`config.mk`:
```
export PLATFORM = asap7
export DESIGN_NAME = mem_access_unit
export DESIGN_NICKNAME = d
export VERILOG_FILES = /design/src/rtl/mips_ctrl_pkg.sv /design/src/rtl/lane_align.sv /design/src/rtl/mem_access_unit.sv
export SDC_FILE = /design/constraint.sdc
export NUM_CORES = 1
export LEC_CHECK = 0
export BUFFER_PORTS_ARGS = -buffer_cell BUFx2_ASAP7_75t_R
export CAP_MARGIN = 20
export CORE_MARGIN = 3
export CORE_UTILIZATION = 55
export CORNER = WC
export CTS_CLUSTER_DIAMETER = 8
export CTS_CLUSTER_SIZE = 12
export DETAILED_ROUTE_END_ITERATION = 8
export GPL_TIMING_DRIVEN = 0
export HOLD_SLACK_MARGIN = 5.0
export PLACE_DENSITY_LB_ADDON = 0.05
export SYNTH_ARGS = -nofsm -noshare
export SYNTH_HDL_FRONTEND = slang
export SYNTH_SLANG_ARGS = --single-unit
```
`constraint.sdc`:
```
# times in ps, capacitances in fF
create_clock -name Clk -period 850 [get_ports Clk]
set_input_delay 85 -clock Clk [delete_from_list [all_inputs] [get_ports Clk]]
set_output_delay 85 -clock Clk [all_outputs]
set_load 2 [all_outputs]
```
`src/rtl/mips_ctrl_pkg.sv`:
```
// Shared load/store control encodings and state constants for the memory access path.
package mips_ctrl_pkg;

    localparam logic [1:0] SZ_WORD = 2'b00;
    localparam logic [1:0] SZ_HALF = 2'b01;
    localparam logic [1:0] SZ_BYTE = 2'b10;
    localparam logic [1:0] SZ_RSVD = 2'b11;

    typedef enum logic [1:0] {
        ST_IDLE = 2'd0,
        ST_REQ  = 2'd1,
        ST_RESP = 2'd2
    } state_t;

    // True when the low address bits are naturally aligned for the access size.
    function automatic logic size_ok(input logic [1:0] size, input logic [1:0] offset);
        case (size)
            SZ_WORD: return offset == 2'b00;
            SZ_HALF: return !offset[0];
            SZ_BYTE: return 1'b1;
            default: return 1'b0;
        endcase
    endfunction

endpackage

```
`src/rtl/lane_align.sv`:
```
// Byte-lane steering: store byte enables and replicated data, load extract and sign-extend.
module lane_align
    import mips_ctrl_pkg::*;
(
    input  logic [1:0]  size,
    input  logic [1:0]  offset,
    input  logic        write,
    input  logic [31:0] store_data,
    input  logic [31:0] read_word,
    output logic [3:0]  be,
    output logic [31:0] write_data,
    output logic [31:0] load_data
);

    logic [7:0]  lane_byte;
    logic [15:0] lane_half;

    always_comb begin
        lane_byte = read_word[7:0];
        case (offset)
            2'd1:    lane_byte = read_word[15:8];
            2'd2:    lane_byte = read_word[23:16];
            2'd3:    lane_byte = read_word[31:24];
            default: lane_byte = read_word[7:0];
        endcase
        lane_half = offset[1] ? read_word[31:16] : read_word[15:0];
    end

    // Reads always fetch the whole word; only stores narrow the byte enables.
    always_comb begin
        be         = 4'b1111;
        write_data = store_data;
        load_data  = read_word;
        case (size)
            SZ_BYTE: begin
                if (write) be = 4'b0001 << offset;
                write_data = {4{store_data[7:0]}};
                load_data  = {{24{lane_byte[7]}}, lane_byte};
            end
            SZ_HALF: begin
                if (write) be = offset[1] ? 4'b1100 : 4'b0011;
                write_data = {2{store_data[15:0]}};
                load_data  = {{16{lane_half[15]}}, lane_half};
            end
            default: begin
                be         = 4'b1111;
                write_data = store_data;
                load_data  = read_word;
            end
        endcase
    end

endmodule

```
`src/rtl/mem_access_unit.sv`:
```
// Runs one data-memory transaction per accepted request over a req/ack handshake,
// stalling the pipeline via Busy and reporting alignment and timeout errors with Done.
module mem_access_unit
    import mips_ctrl_pkg::*;
#(
    parameter int TIMEOUT = 16,
    parameter int AW      = 32
) (
    input  logic          Clk,
    input  logic          Rst_n,
    input  logic          Start,
    input  logic          MemRead,
    input  logic [1:0]    MemWrite,
    input  logic [1:0]    MuxLoad,
    input  logic [1:0]    MuxStore,
    input  logic [AW-1:0] Addr,
    input  logic [31:0]   StoreData,
    output logic          Busy,
    output logic          Done,
    output logic [31:0]   LoadData,
    output logic          AddrErr,
    output logic          BusErr,
    output logic          MemReq,
    output logic          MemWe,
    output logic [AW-1:0] MemAddr,
    output logic [3:0]    MemBE,
    output logic [31:0]   MemWData,
    input  logic          MemAck,
    input  logic [31:0]   MemRData
);

    localparam int CW = (TIMEOUT < 2) ? 1 : $clog2(TIMEOUT);
    localparam logic [CW-1:0] CNT_LAST = CW'(TIMEOUT - 1);

    state_t        state;
    state_t        next_state;
    logic          is_read;
    logic          is_write;
    logic          no_access;
    logic          illegal;
    logic [1:0]    req_size;
    logic          accept;
    logic          in_req;
    logic          timeout_hit;
    logic [CW-1:0] wait_cnt;
    logic [AW-1:0] addr_q;
    logic [1:0]    size_q;
    logic          write_q;
    logic [31:0]   store_q;
    logic          addr_err_q;
    logic          bus_err_q;
    logic [31:0]   load_q;
    logic [3:0]    lane_be;
    logic [31:0]   lane_wdata;
    logic [31:0]   lane_load;
    logic          unused_bits;

    // MemWrite[1] is reserved and carries no meaning here.
    assign unused_bits = MemWrite[1];

    assign is_read     = MemRead;
    assign is_write    = MemWrite[0];
    assign no_access   = !is_read && !is_write;
    assign req_size    = is_write ? MuxStore : MuxLoad;
    assign illegal     = (is_read && is_write) || !size_ok(req_size, Addr[1:0]);
    assign accept      = (state == ST_IDLE) && Start;
    assign in_req      = (state == ST_REQ);
    assign timeout_hit = (wait_cnt == CNT_LAST);

    always_ff @(posedge Clk or negedge Rst_n) begin
        if (!Rst_n) state <= ST_IDLE;
        else        state <= next_state;
    end

    // Rejected and empty requests skip straight to the Done cycle.
    always_comb begin
        next_state = state;
        case (state)
            ST_IDLE: if (Start) next_state = (no_access || illegal) ? ST_RESP : ST_REQ;
            ST_REQ:  if (MemAck || timeout_hit) next_state = ST_RESP;
            ST_RESP: next_state = ST_IDLE;
            default: next_state = ST_IDLE;
        endcase
    end

    // Ack takes priority over the final timeout cycle.
    always_ff @(posedge Clk or negedge Rst_n) begin
        if (!Rst_n) begin
            addr_q     <= '0;
            size_q     <= SZ_WORD;
            write_q    <= 1'b0;
            store_q    <= '0;
            addr_err_q <= 1'b0;
            bus_err_q  <= 1'b0;
            wait_cnt   <= '0;
            load_q     <= '0;
        end else if (accept) begin
            addr_q     <= Addr;
            size_q     <= req_size;
            write_q    <= is_write;
            store_q    <= StoreData;
            addr_err_q <= !no_access && illegal;
            bus_err_q  <= 1'b0;
            wait_cnt   <= '0;
        end else if (in_req) begin
            if (MemAck) begin
                if (!write_q) load_q <= lane_load;
            end else if (timeout_hit) begin
                bus_err_q <= 1'b1;
            end else begin
                wait_cnt <= wait_cnt + 1'b1;
            end
        end
    end

    lane_align u_lane_align (
        .size       (size_q),
        .offset     (addr_q[1:0]),
        .write      (write_q),
        .store_data (store_q),
        .read_word  (MemRData),
        .be         (lane_be),
        .write_data (lane_wdata),
        .load_data  (lane_load)
    );

    assign Busy     = in_req;
    assign MemReq   = in_req;
    assign Done     = (state == ST_RESP);
    assign AddrErr  = Done && addr_err_q;
    assign BusErr   = Done && bus_err_q;
    assign MemWe    = in_req && write_q;
    assign MemAddr  = in_req ? {addr_q[AW-1:2], 2'b00} : '0;
    assign MemBE    = in_req ? lane_be : 4'b0000;
    assign MemWData = in_req ? lane_wdata : 32'h0;
    assign LoadData = load_q;

endmodule
```
==> results of run 1 <==
path summary, 6_finish.rpt:
| check | end | slack (ps) | startpoint | cells after the start |
|---|---|---|---|---|
| max | MemBE[2] | 204 | state[0]$_DFFE_PN0P_ | 7 |
| min | store_q[3]$_DFFE_PN0P_ | 11 | StoreData[3] | 2 |
| max reg2reg | LoadData[30]$_DFFE_PN0P_ | 395 | addr_q[0]$_DFFE_PN0P_ | 6 |
| min reg2reg | LoadData[11]$_DFFE_PN0P_ | 82 | LoadData[11]$_DFFE_PN0P_ | 1 |
| max in group asynchronous | addr_q[13]$_DFFE_PN0P_ | 645 | Rst_n | 5 |
| min in group asynchronous | store_q[18]$_DFFE_PN0P_ | 30 | Rst_n | 3 |
per-layer routing:
| metal | up-vias | track usage |
|---|---|---|
| M5 | 0 | 0.0531 |
| M4 | 152 | 0.0562 |
| M3 | 587 | 0.150 |
| M7 | - | 0 |
| M1 | 2891 | - |
| M6 | 0 | 0 |
| M2 | 4059 | 0.168 |
sequential cells by signal, summed over array words and instances, names as in the netlist:
| name | flops |
|---|---|
| LoadData | 32 |
| addr_q | 32 |
| store_q | 32 |
| wait_cnt | 4 |
| size_q | 2 |
| state | 2 |
| addr_err_q | 1 |
| bus_err_q | 1 |
| write_q | 1 |
cells in the mapped netlist (all sizes together), types with 4 or more instances:
master,n
DFFASRHQN,107
AND3,10
OA31,24
AO31,8
AOI21,7
INV,65
AO32,4
OA21,21
AND2,59
NAND2,53
NOR2,95
BUF,74
OAI22,7
AOI22,15
OA211,26
AO21,85
final cells by class:
cell class / instances / area, um^2 / area share
buffer: 74 / 6.11 / 0.0490
clock buffer: 10 / 0.991 / 0.00795
clock inverter: 6 / 0.816 / 0.00655
inverter: 65 / 2.92 / 0.0234
multi-input combinational: 437 / 46.4 / 0.372
sequential: 107 / 40.6 / 0.325
tap: 96 / 2.80 / 0.0224
tie: 109 / 4.77 / 0.0382
timing repair buffer: 257 / 19.4 / 0.155
critical path: stages (launching register included):
cell	delay, ps
DFFASRHQNx1	134
INVx2	40
NAND2x1	45
INVx2	44
BUFx2	56
BUFx2	61
OA21x2	43
BUFx2	35
metrics by stage:
stage                     instances  total power [mW]
after floorplan                 792             0.354
after global placement         1097             0.411
after detailed placement       1099             0.414
after CTS                      1133             0.474
after global routing           1161             0.492
final                          1161             0.473
cells by family after synthesis:
family | Yosys count | synth area share
other cells | 2 | 0.000911
buf+inv | 139 | 0.0940
flops | 107 | 0.422
xor+xnor | 2 | 0.00334
simple gates | 228 | 0.211
compound gates | 207 | 0.269
power by group through the flow:
stage / logic, mW / registers (mW) / clock network [mW]
after global placement: 0.226 / 0.185 / 0
after CTS: 0.230 / 0.182 / 0.0609
final: 0.230 / 0.182 / 0.0605
after global routing: 0.243 / 0.185 / 0.0650
after detailed placement: 0.229 / 0.185 / 0
after floorplan: 0.172 / 0.182 / 0
what timing repair did:
item / 4_1_cts / 5_1_grt
endpoints found under the hold margin: 48 / 28
hold buffers: 18 / 28
endpoints found under the setup margin: 0 / 0
==> flow_metrics.tcl, run 1 <==
set metrics [dict create \
    status "complete, no violations" \
    synth_cell_types 38 \
    layout_commonest_cell "BUFx2" \
    drt_iter0_drc 187 \
    dieArea_um2 369 \
    worst_pin_slew_ps 199 \
    cts_max_level 3 \
    relSlewSlack 0.378 \
    power_leakage_nw 1310 \
    fillers 987 \
    vias 7689 \
    syn_area_per_cell_um2 0.140 \
    cts_made_buffers 9 \
    finClkSkew_ps 7.14 \
    hold_viol 0 \
    die_w_um 19.2 \
    combPwrFrac 0.487 \
    drt-pass1-iter-count 4 \
    syn_inst 685 \
    p_int_uw 289 \
    highest_layer "M5" \
    insertion_delay_ps 99 \
    final_antenna_net_count 0 \
    cts_resized 0 \
    yosysTopAreaCellShare 0.422 \
    critPathLaunchType "flop" \
    rows 48 \
    clkPwrFrac 0.128 \
    cts_tree "built" \
    drive_gt1_frac 0.467 \
    crit_arrival_ps 561 \
    yosys_register_bits 107 \
    m4_length_um 460 \
    async_flop_share 1.00 \
    track_usage 0.0858 \
    cts_setup_buffers 0 \
    final_util 0.730 \
    crit_path_max_fanout 11 \
    synth_top_area_cell "DFFASRHQNx1" \
    gr-total-overflow 0 \
    dp_slack_ps 322 \
    rsz0062_at_grt "false" \
    ir_drop_mv 1.35 \
    clockRootBuffer "BUFx4" \
    finalCriticalPeriod_ps 646 \
    setup_slack_ps 204 \
    grt_pass1_wl_um 3920 \
    start_util 0.562 \
    grt_max_degree 43 \
    post-dp-hpwl_um 2200 \
    yosysSeqAreaShare 0.422 \
    grt_pass1_vias 6803 \
    drc 0 \
    mostFrequentLayoutCells "BUFx2, DFFASRHQNx1, TIEHIx1" \
    power.net_switching_uw 183 \
    seqPwrFrac 0.386 \
    holdWs_ps 10.9 \
    synth_area_leaders "DFFASRHQNx1, NOR2x1, AO21x1" \
    synth_ff_type "DFFASRHQNx1" \
    synthToLayoutAreaGrowth_pct 29.9 \
    die_height_um 19.2 \
    netlist_area_um2 96.0 \
    wirelength_m2_um 857 \
    fin_area_um2 125 \
    gp_routability_congestion 0.573 \
    yosys_warnings 1 \
    routedWlPerCell_um 2.36 \
    switching_share 0.388 \
    maxSlewViolCount 0 \
    setup_violations 0 \
    io_pins 213 \
    fin_nets 1167 \
    cts_sinks 107 \
    place_area_um2 120 \
    fin_setup_tns_ps 0 \
    crit_type "flop to output pin" \
    routed_via_density 6.62 \
    wl_um 2740 \
    powerDensity_nw_per_um2 3790 \
    fp.coreArea_um2 171 \
    clkTransAtPathRegs_ps 50 \
    post-route-period-util 0.760 \
    diodes 0 \
    wl_m3_um 1160 \
    end_kind "output pin" \
    clock.fmax_mhz 1550 \
    io_buffers 209 \
    cts_buffer_depth 2 \
    hold_path_class "primary input to flop" \
    cp.required_ps 765 \
    drv_cap 0 \
]
(Power assumes the default switching activity.)
==> inputs of run 2 (changes only) <==
- CORE_UTILIZATION: 55 -> 49
- clock period: 850 -> 520 ps (I/O delays scaled with it)
==> flow_metrics.tcl, run 2 (same netlist as run 1, synthesis figures left out) <==
set metrics [dict create \
    status "complete, no violations" \
    finClkSkew_ps 7.10 \
    crit_arrival_ps 452 \
    multiInputGateArea_um2 46.5 \
    grt_pass1_wl_um 4360 \
    fp.coreArea_um2 188 \
    drt-pass1-iter-count 3 \
    io_pins 213 \
    final_antenna_net_count 0 \
    insertion_delay_ps 98 \
    end_kind "output pin" \
    layout_commonest_cell "BUFx2" \
    dp_cells 1103 \
    hold_path_class "primary input to flop" \
    setup_slack_ps 16.1 \
    cts_sinks 107 \
    cts_tree "built" \
    drt_iter0_drc 219 \
    cts_made_buffers 9 \
    wl_m3_um 1270 \
    dp_slack_ps 12.6 \
    rsz0062_at_grt "true" \
    die_height_um 20.0 \
    start_util 0.511 \
    wirelength_m2_um 1010 \
    gr-total-overflow 0 \
    rrSetupSlack_ps 59 \
    routedWlPerCell_um 2.33 \
    crit_path_max_fanout 10 \
    critPathLaunch "size_q[0]$_DFFE_PN0P_" \
    powerDensity_nw_per_um2 6100 \
    fin_setup_tns_ps 0 \
    drc 0 \
    clock.fmax_mhz 1980 \
    gp_routability_congestion 0.559 \
    grt_max_degree 47 \
    synthToLayoutAreaGrowth_pct 38.8 \
    io_buffers 209 \
    cts_max_level 3 \
    final_util 0.709 \
    grt_pass1_vias 7540 \
    die_w_um 20.0 \
    track_usage 0.0857 \
    drv_cap 0 \
    fillers 1084 \
    setup_violations 0 \
    rows 50 \
    relSlewSlack 0.283 \
    r2r-end "LoadData[30]$_DFFE_PN0P_" \
    clkTransAtPathRegs_ps 48 \
    mostFrequentLayoutCells "BUFx2, DFFASRHQNx1, TIEHIx1" \
    dieArea_um2 400 \
    final_cell_count_no_fill 1252 \
    r2r_cells 6 \
    post-route-period-util 0.969 \
    m4_length_um 436 \
    routed_via_density 6.37 \
    cts_buffer_depth 2 \
    maxSlewViolCount 0 \
    worst_pin_slew_ps 230 \
    power_leakage_nw 1480 \
    r2r-start "addr_q[0]$_DFFE_PN0P_" \
    critPathLaunchType "flop" \
    drive_gt1_frac 0.510 \
    diodes 0 \
    clockRootBuffer "BUFx4" \
    vias 7975 \
    wl_um 2910 \
    seqCellArea_um2 40.6 \
    finalCriticalPeriod_ps 504 \
    hold_viol 0 \
    ir_drop_mv 2.19 \
    cp.required_ps 468 \
    endpoint "MemBE[1]" \
    crit_type "flop to output pin" \
    fin_nets 1254 \
    min_path_cells 4 \
    post-dp-hpwl_um 2240 \
]
-- run 2: changes by cell type in the layout (fill, tap and decap cells not counted), sizes merged --
| cell | before | now |
|---|---|---|
| INV | 70 | 69 |
| CKINVDC | 1 | 0 |
| BUF | 341 | 430 |
-- run 2: cell type report --
class | instances | area share
clock inverter | 4 | 0.00284
tie | 109 | 0.0358
clock buffer | 12 | 0.0110
timing repair buffer | 360 | 0.213
tap | 100 | 0.0219
multi-input combinational | 437 | 0.349
sequential | 107 | 0.304
inverter | 65 | 0.0220
buffer | 58 | 0.0401
-- run 2: repair_timing --
| action | CTS | global route |
|---|---|---|
| hold buffers | 126 | 3 |
| hold endpoints to repair | 112 | 3 |
| setup buffers | 15 | 3 |
| setup endpoints to repair | 68 | 45 |
| gates cloned | 1 | 1 |
| gates resized for setup | 28 | 40 |
| pin swaps | 3 | 5 |
-- run 2: metrics by stage --
step | power, mW | hold slack (ps) | cell area, um^2
4_1_cts | 0.812 | 5.27 | 133
2_1_floorplan | 0.579 | 23.8 | 101
5_1_grt | 0.846 | 5.55 | 133
3_3_place_gp | 0.673 | 82.8 | 119
3_5_place_dp | 0.677 | 76.7 | 120
6_report | 0.814 | 10.8 | 133
-- run 2: worst max-delay path, cell delays in order, from the launching register on --
cell         delay (ps)
DFFASRHQNx1         102
BUFx6f               38
XOR2x2               54
BUFx6f               42
OA211x2              59
NOR2x1               17
BUFx2                38
-- run 2: worst min-delay path by stage --
stage,startpoint,end
3_3_place_gp,LoadData[7]$_DFFE_PN0P_,LoadData[7]$_DFFE_PN0P_
3_5_place_dp,Rst_n,LoadData[24]$_DFFE_PN0P_
5_1_grt,MemRData[13],LoadData[13]$_DFFE_PN0P_
6_report,MemRData[14],LoadData[14]$_DFFE_PN0P_
4_1_cts,MemAck,bus_err_q$_DFFE_PN0P_
2_1_floorplan,Rst_n,LoadData[0]$_DFFE_PN0P_
-- run 2: power by group --
group,total [mW],internal [mW],switching [mW]
Clock,0.110,0.0447,0.0649
Sequential,0.298,0.255,0.0426
Combinational,0.406,0.206,0.199
Total,0.814,0.506,0.306
-- run 2: metal layers --
metal / track usage / part of all wire / vias to the layer above
M3: 0.155 / 0.44 / 548
M2: 0.178 / 0.35 / 4237
M1: - / - / 3065
M7: 0 / 0 / -
M4: 0.0546 / 0.15 / 125
M6: 0 / 0 / 0
M5: 0.0349 / 0.067 / 0
==> inputs of run 3 (changes only) <==
- ABC_AREA: default -> 1
- CORE_UTILIZATION: 49 -> 48
==> flow_metrics.tcl, run 3 <==
set metrics [dict create \
    drv_cap 0 \
    synthToLayoutAreaGrowth_pct 41.3 \
    setup_violations 0 \
    powerDensity_nw_per_um2 8290 \
    grt_pass1_wl_um 4250 \
    cp_slowest_stage_delay_ps 119 \
    fin_nets 1311 \
    die_w_um 19.9 \
    synth_ff_type "DFFASRHQNx1" \
    worst_pin_slew_ps 244 \
    yosys_register_bits 107 \
    status "complete, no violations" \
    wl_m3_um 1290 \
    hold_path_class "primary input to async pin" \
    gr-total-overflow 0 \
    track_usage 0.0863 \
    synth_cell_types 24 \
    insertion_delay_ps 97 \
    routedWlPerCell_um 2.22 \
    yosysSeqAreaShare 0.436 \
    relSlewSlack 0.238 \
    mostFrequentLayoutCells "BUFx2, NOR2x1, DFFASRHQNx1, TIEHIx1, AO21x1" \
    drc 0 \
    maxSlewViolCount 0 \
    vias 8067 \
    crit_arrival_ps 463 \
    cts_tree "built" \
    drt_iter0_drc 150 \
    die_height_um 19.9 \
    synth_most_common_cell "NOR2x1" \
    yosys_warnings 1 \
    cts_buffer_depth 2 \
    synth_area_leaders "DFFASRHQNx1, NOR2x1, AO21x1" \
    clockRootBuffer "BUFx4" \
    routed_via_density 6.17 \
    grt_pass1_vias 7635 \
    wl_um 2900 \
    io_buffers 208 \
    syn_inst 710 \
    cts_sinks 107 \
    power_leakage_nw 1400 \
    fillers 1077 \
    post-dp-hpwl_um 2240 \
    finalCriticalPeriod_ps 515 \
    critPathMostFrequentCell "BUFx6f" \
    clkTransAtPathRegs_ps 47 \
    io_pins 213 \
    diodes 0 \
    ir_drop_mv 2.69 \
    cts_max_level 3 \
    final_util 0.701 \
    hold_viol 0 \
    fp.coreArea_um2 187 \
    slowest_stage "DFFASRHQNx1" \
    finClkSkew_ps 7.28 \
    async_flop_share 1.00 \
    layout_commonest_cell "BUFx2" \
    gp_routability_congestion 0.586 \
    yosysTopAreaCellShare 0.436 \
    end_kind "output pin" \
    highest_layer "M5" \
    start_util 0.496 \
    final_antenna_net_count 0 \
    crit_type "flop to output pin" \
    critPathLaunchType "flop" \
    drive_gt1_frac 0.413 \
    post-route-period-util 0.991 \
    netlist_area_um2 93.0 \
    p_total_mw 1.09 \
    synth_top_area_cell "DFFASRHQNx1" \
    rows 50 \
    crit_path_max_fanout 5 \
    synthTopCellsByCount "NOR2x1, DFFASRHQNx1, AO21x1, INVx1, AOI21x1" \
    clock.fmax_mhz 1940 \
    wirelength_m2_um 932 \
    grt_max_degree 41 \
    syn_area_per_cell_um2 0.131 \
    rsz0062_at_grt "true" \
    dieArea_um2 397 \
    cp.required_ps 468 \
    path_cells "BUFx3 > NAND2x2 > AND2x4 > INVx4 > BUFx6f > BUFx12f > NOR2x2 > OA21x2 > BUFx6f" \
    drt-pass1-iter-count 3 \
    m4_length_um 478 \
    cts_made_buffers 9 \
]
[run 3: where the power goes]
| group | switching, mW | internal [mW] |
|---|---|---|
| combinational | 0.339 | 0.264 |
| clock | 0.0625 | 0.0327 |
| sequential | 0.0682 | 0.321 |
[run 3: final timing paths]
path	depth (start not counted)	startpoint	slack [ps]	to
worst max-delay path	9	size_q[1]$_DFFE_PN0P_	5	MemWData[28]
worst min-delay path	4	Rst_n	10	LoadData[20]$_DFFE_PN0P_
worst max register to register	8	size_q[1]$_DFFE_PN0P_	92	LoadData[28]$_DFFE_PN0P_
worst min register to register	3	LoadData[15]$_DFFE_PN0P_	101	LoadData[15]$_DFFE_PN0P_
max in group asynchronous	4	Rst_n	383	store_q[26]$_DFFE_PN0P_
min in group Clk	3	Addr[0]	10	addr_q[0]$_DFFE_PN0P_
[run 3: timing repair]
action,in CTS,in global routing
hold buffers,148,7
endpoints found under the setup margin,59,42
cloned,0,1
pin swaps,1,4
hold endpoints to repair,119,7
resized for setup,28,15
setup buffers,8,3
[run 3: layout make-up]
class	count	area [um^2]	share of cell area
Clock buffer	10	1.09	0.00833
Sequential cell	107	40.6	0.309
Multi-Input combinational cell	465	44.8	0.341
Inverter	88	4.05	0.0309
Timing Repair Buffer	377	28.3	0.215
Tie cell	109	4.77	0.0363
Buffer	47	4.53	0.0345
Tap cell	100	2.92	0.0222
Clock inverter	4	0.335	0.00255
[run 3: cells by family (layout without fill, tap and decap cells)]
kind of cell    Yosys count  after routing  synth area share
compound gates          224            224             0.245
buf+inv                 136            526            0.0845
flops                   107            107             0.436
other cells               2            109          0.000941
simple gates            241            241             0.234
[run 3: worst max-delay path: cells and delay by family, from the launching register on]
kind / cells / cell delay [ps]
flip-flops: 1 / 119
AND/OR/NAND/NOR: 3 / 68
buffers and inverters: 5 / 142
AO/OA/AOI/OAI: 1 / 33
[run 3: stage by stage]
step                      worst slack [ps]  hold slack [ps]  std cells  setup TNS, ps  area [um^2]
after floorplan                       87.8             23.8        817              0         97.7
after global placement                20.6             83.3       1125              0          116
after detailed placement              19.8             74.6       1127              0          116
after CTS                           -0.335             5.15       1296         -0.335          130
after global routing                 -12.5             5.35       1307           -103          131
final                                 4.71             9.57       1307              0          131
[run 3: routing by layer]
layer  vias up  track usage
M7           -            0
M2        4253        0.169
M3         567        0.162
M5           0       0.0365
M6           0            0
M1        3127            -
M4         120       0.0568
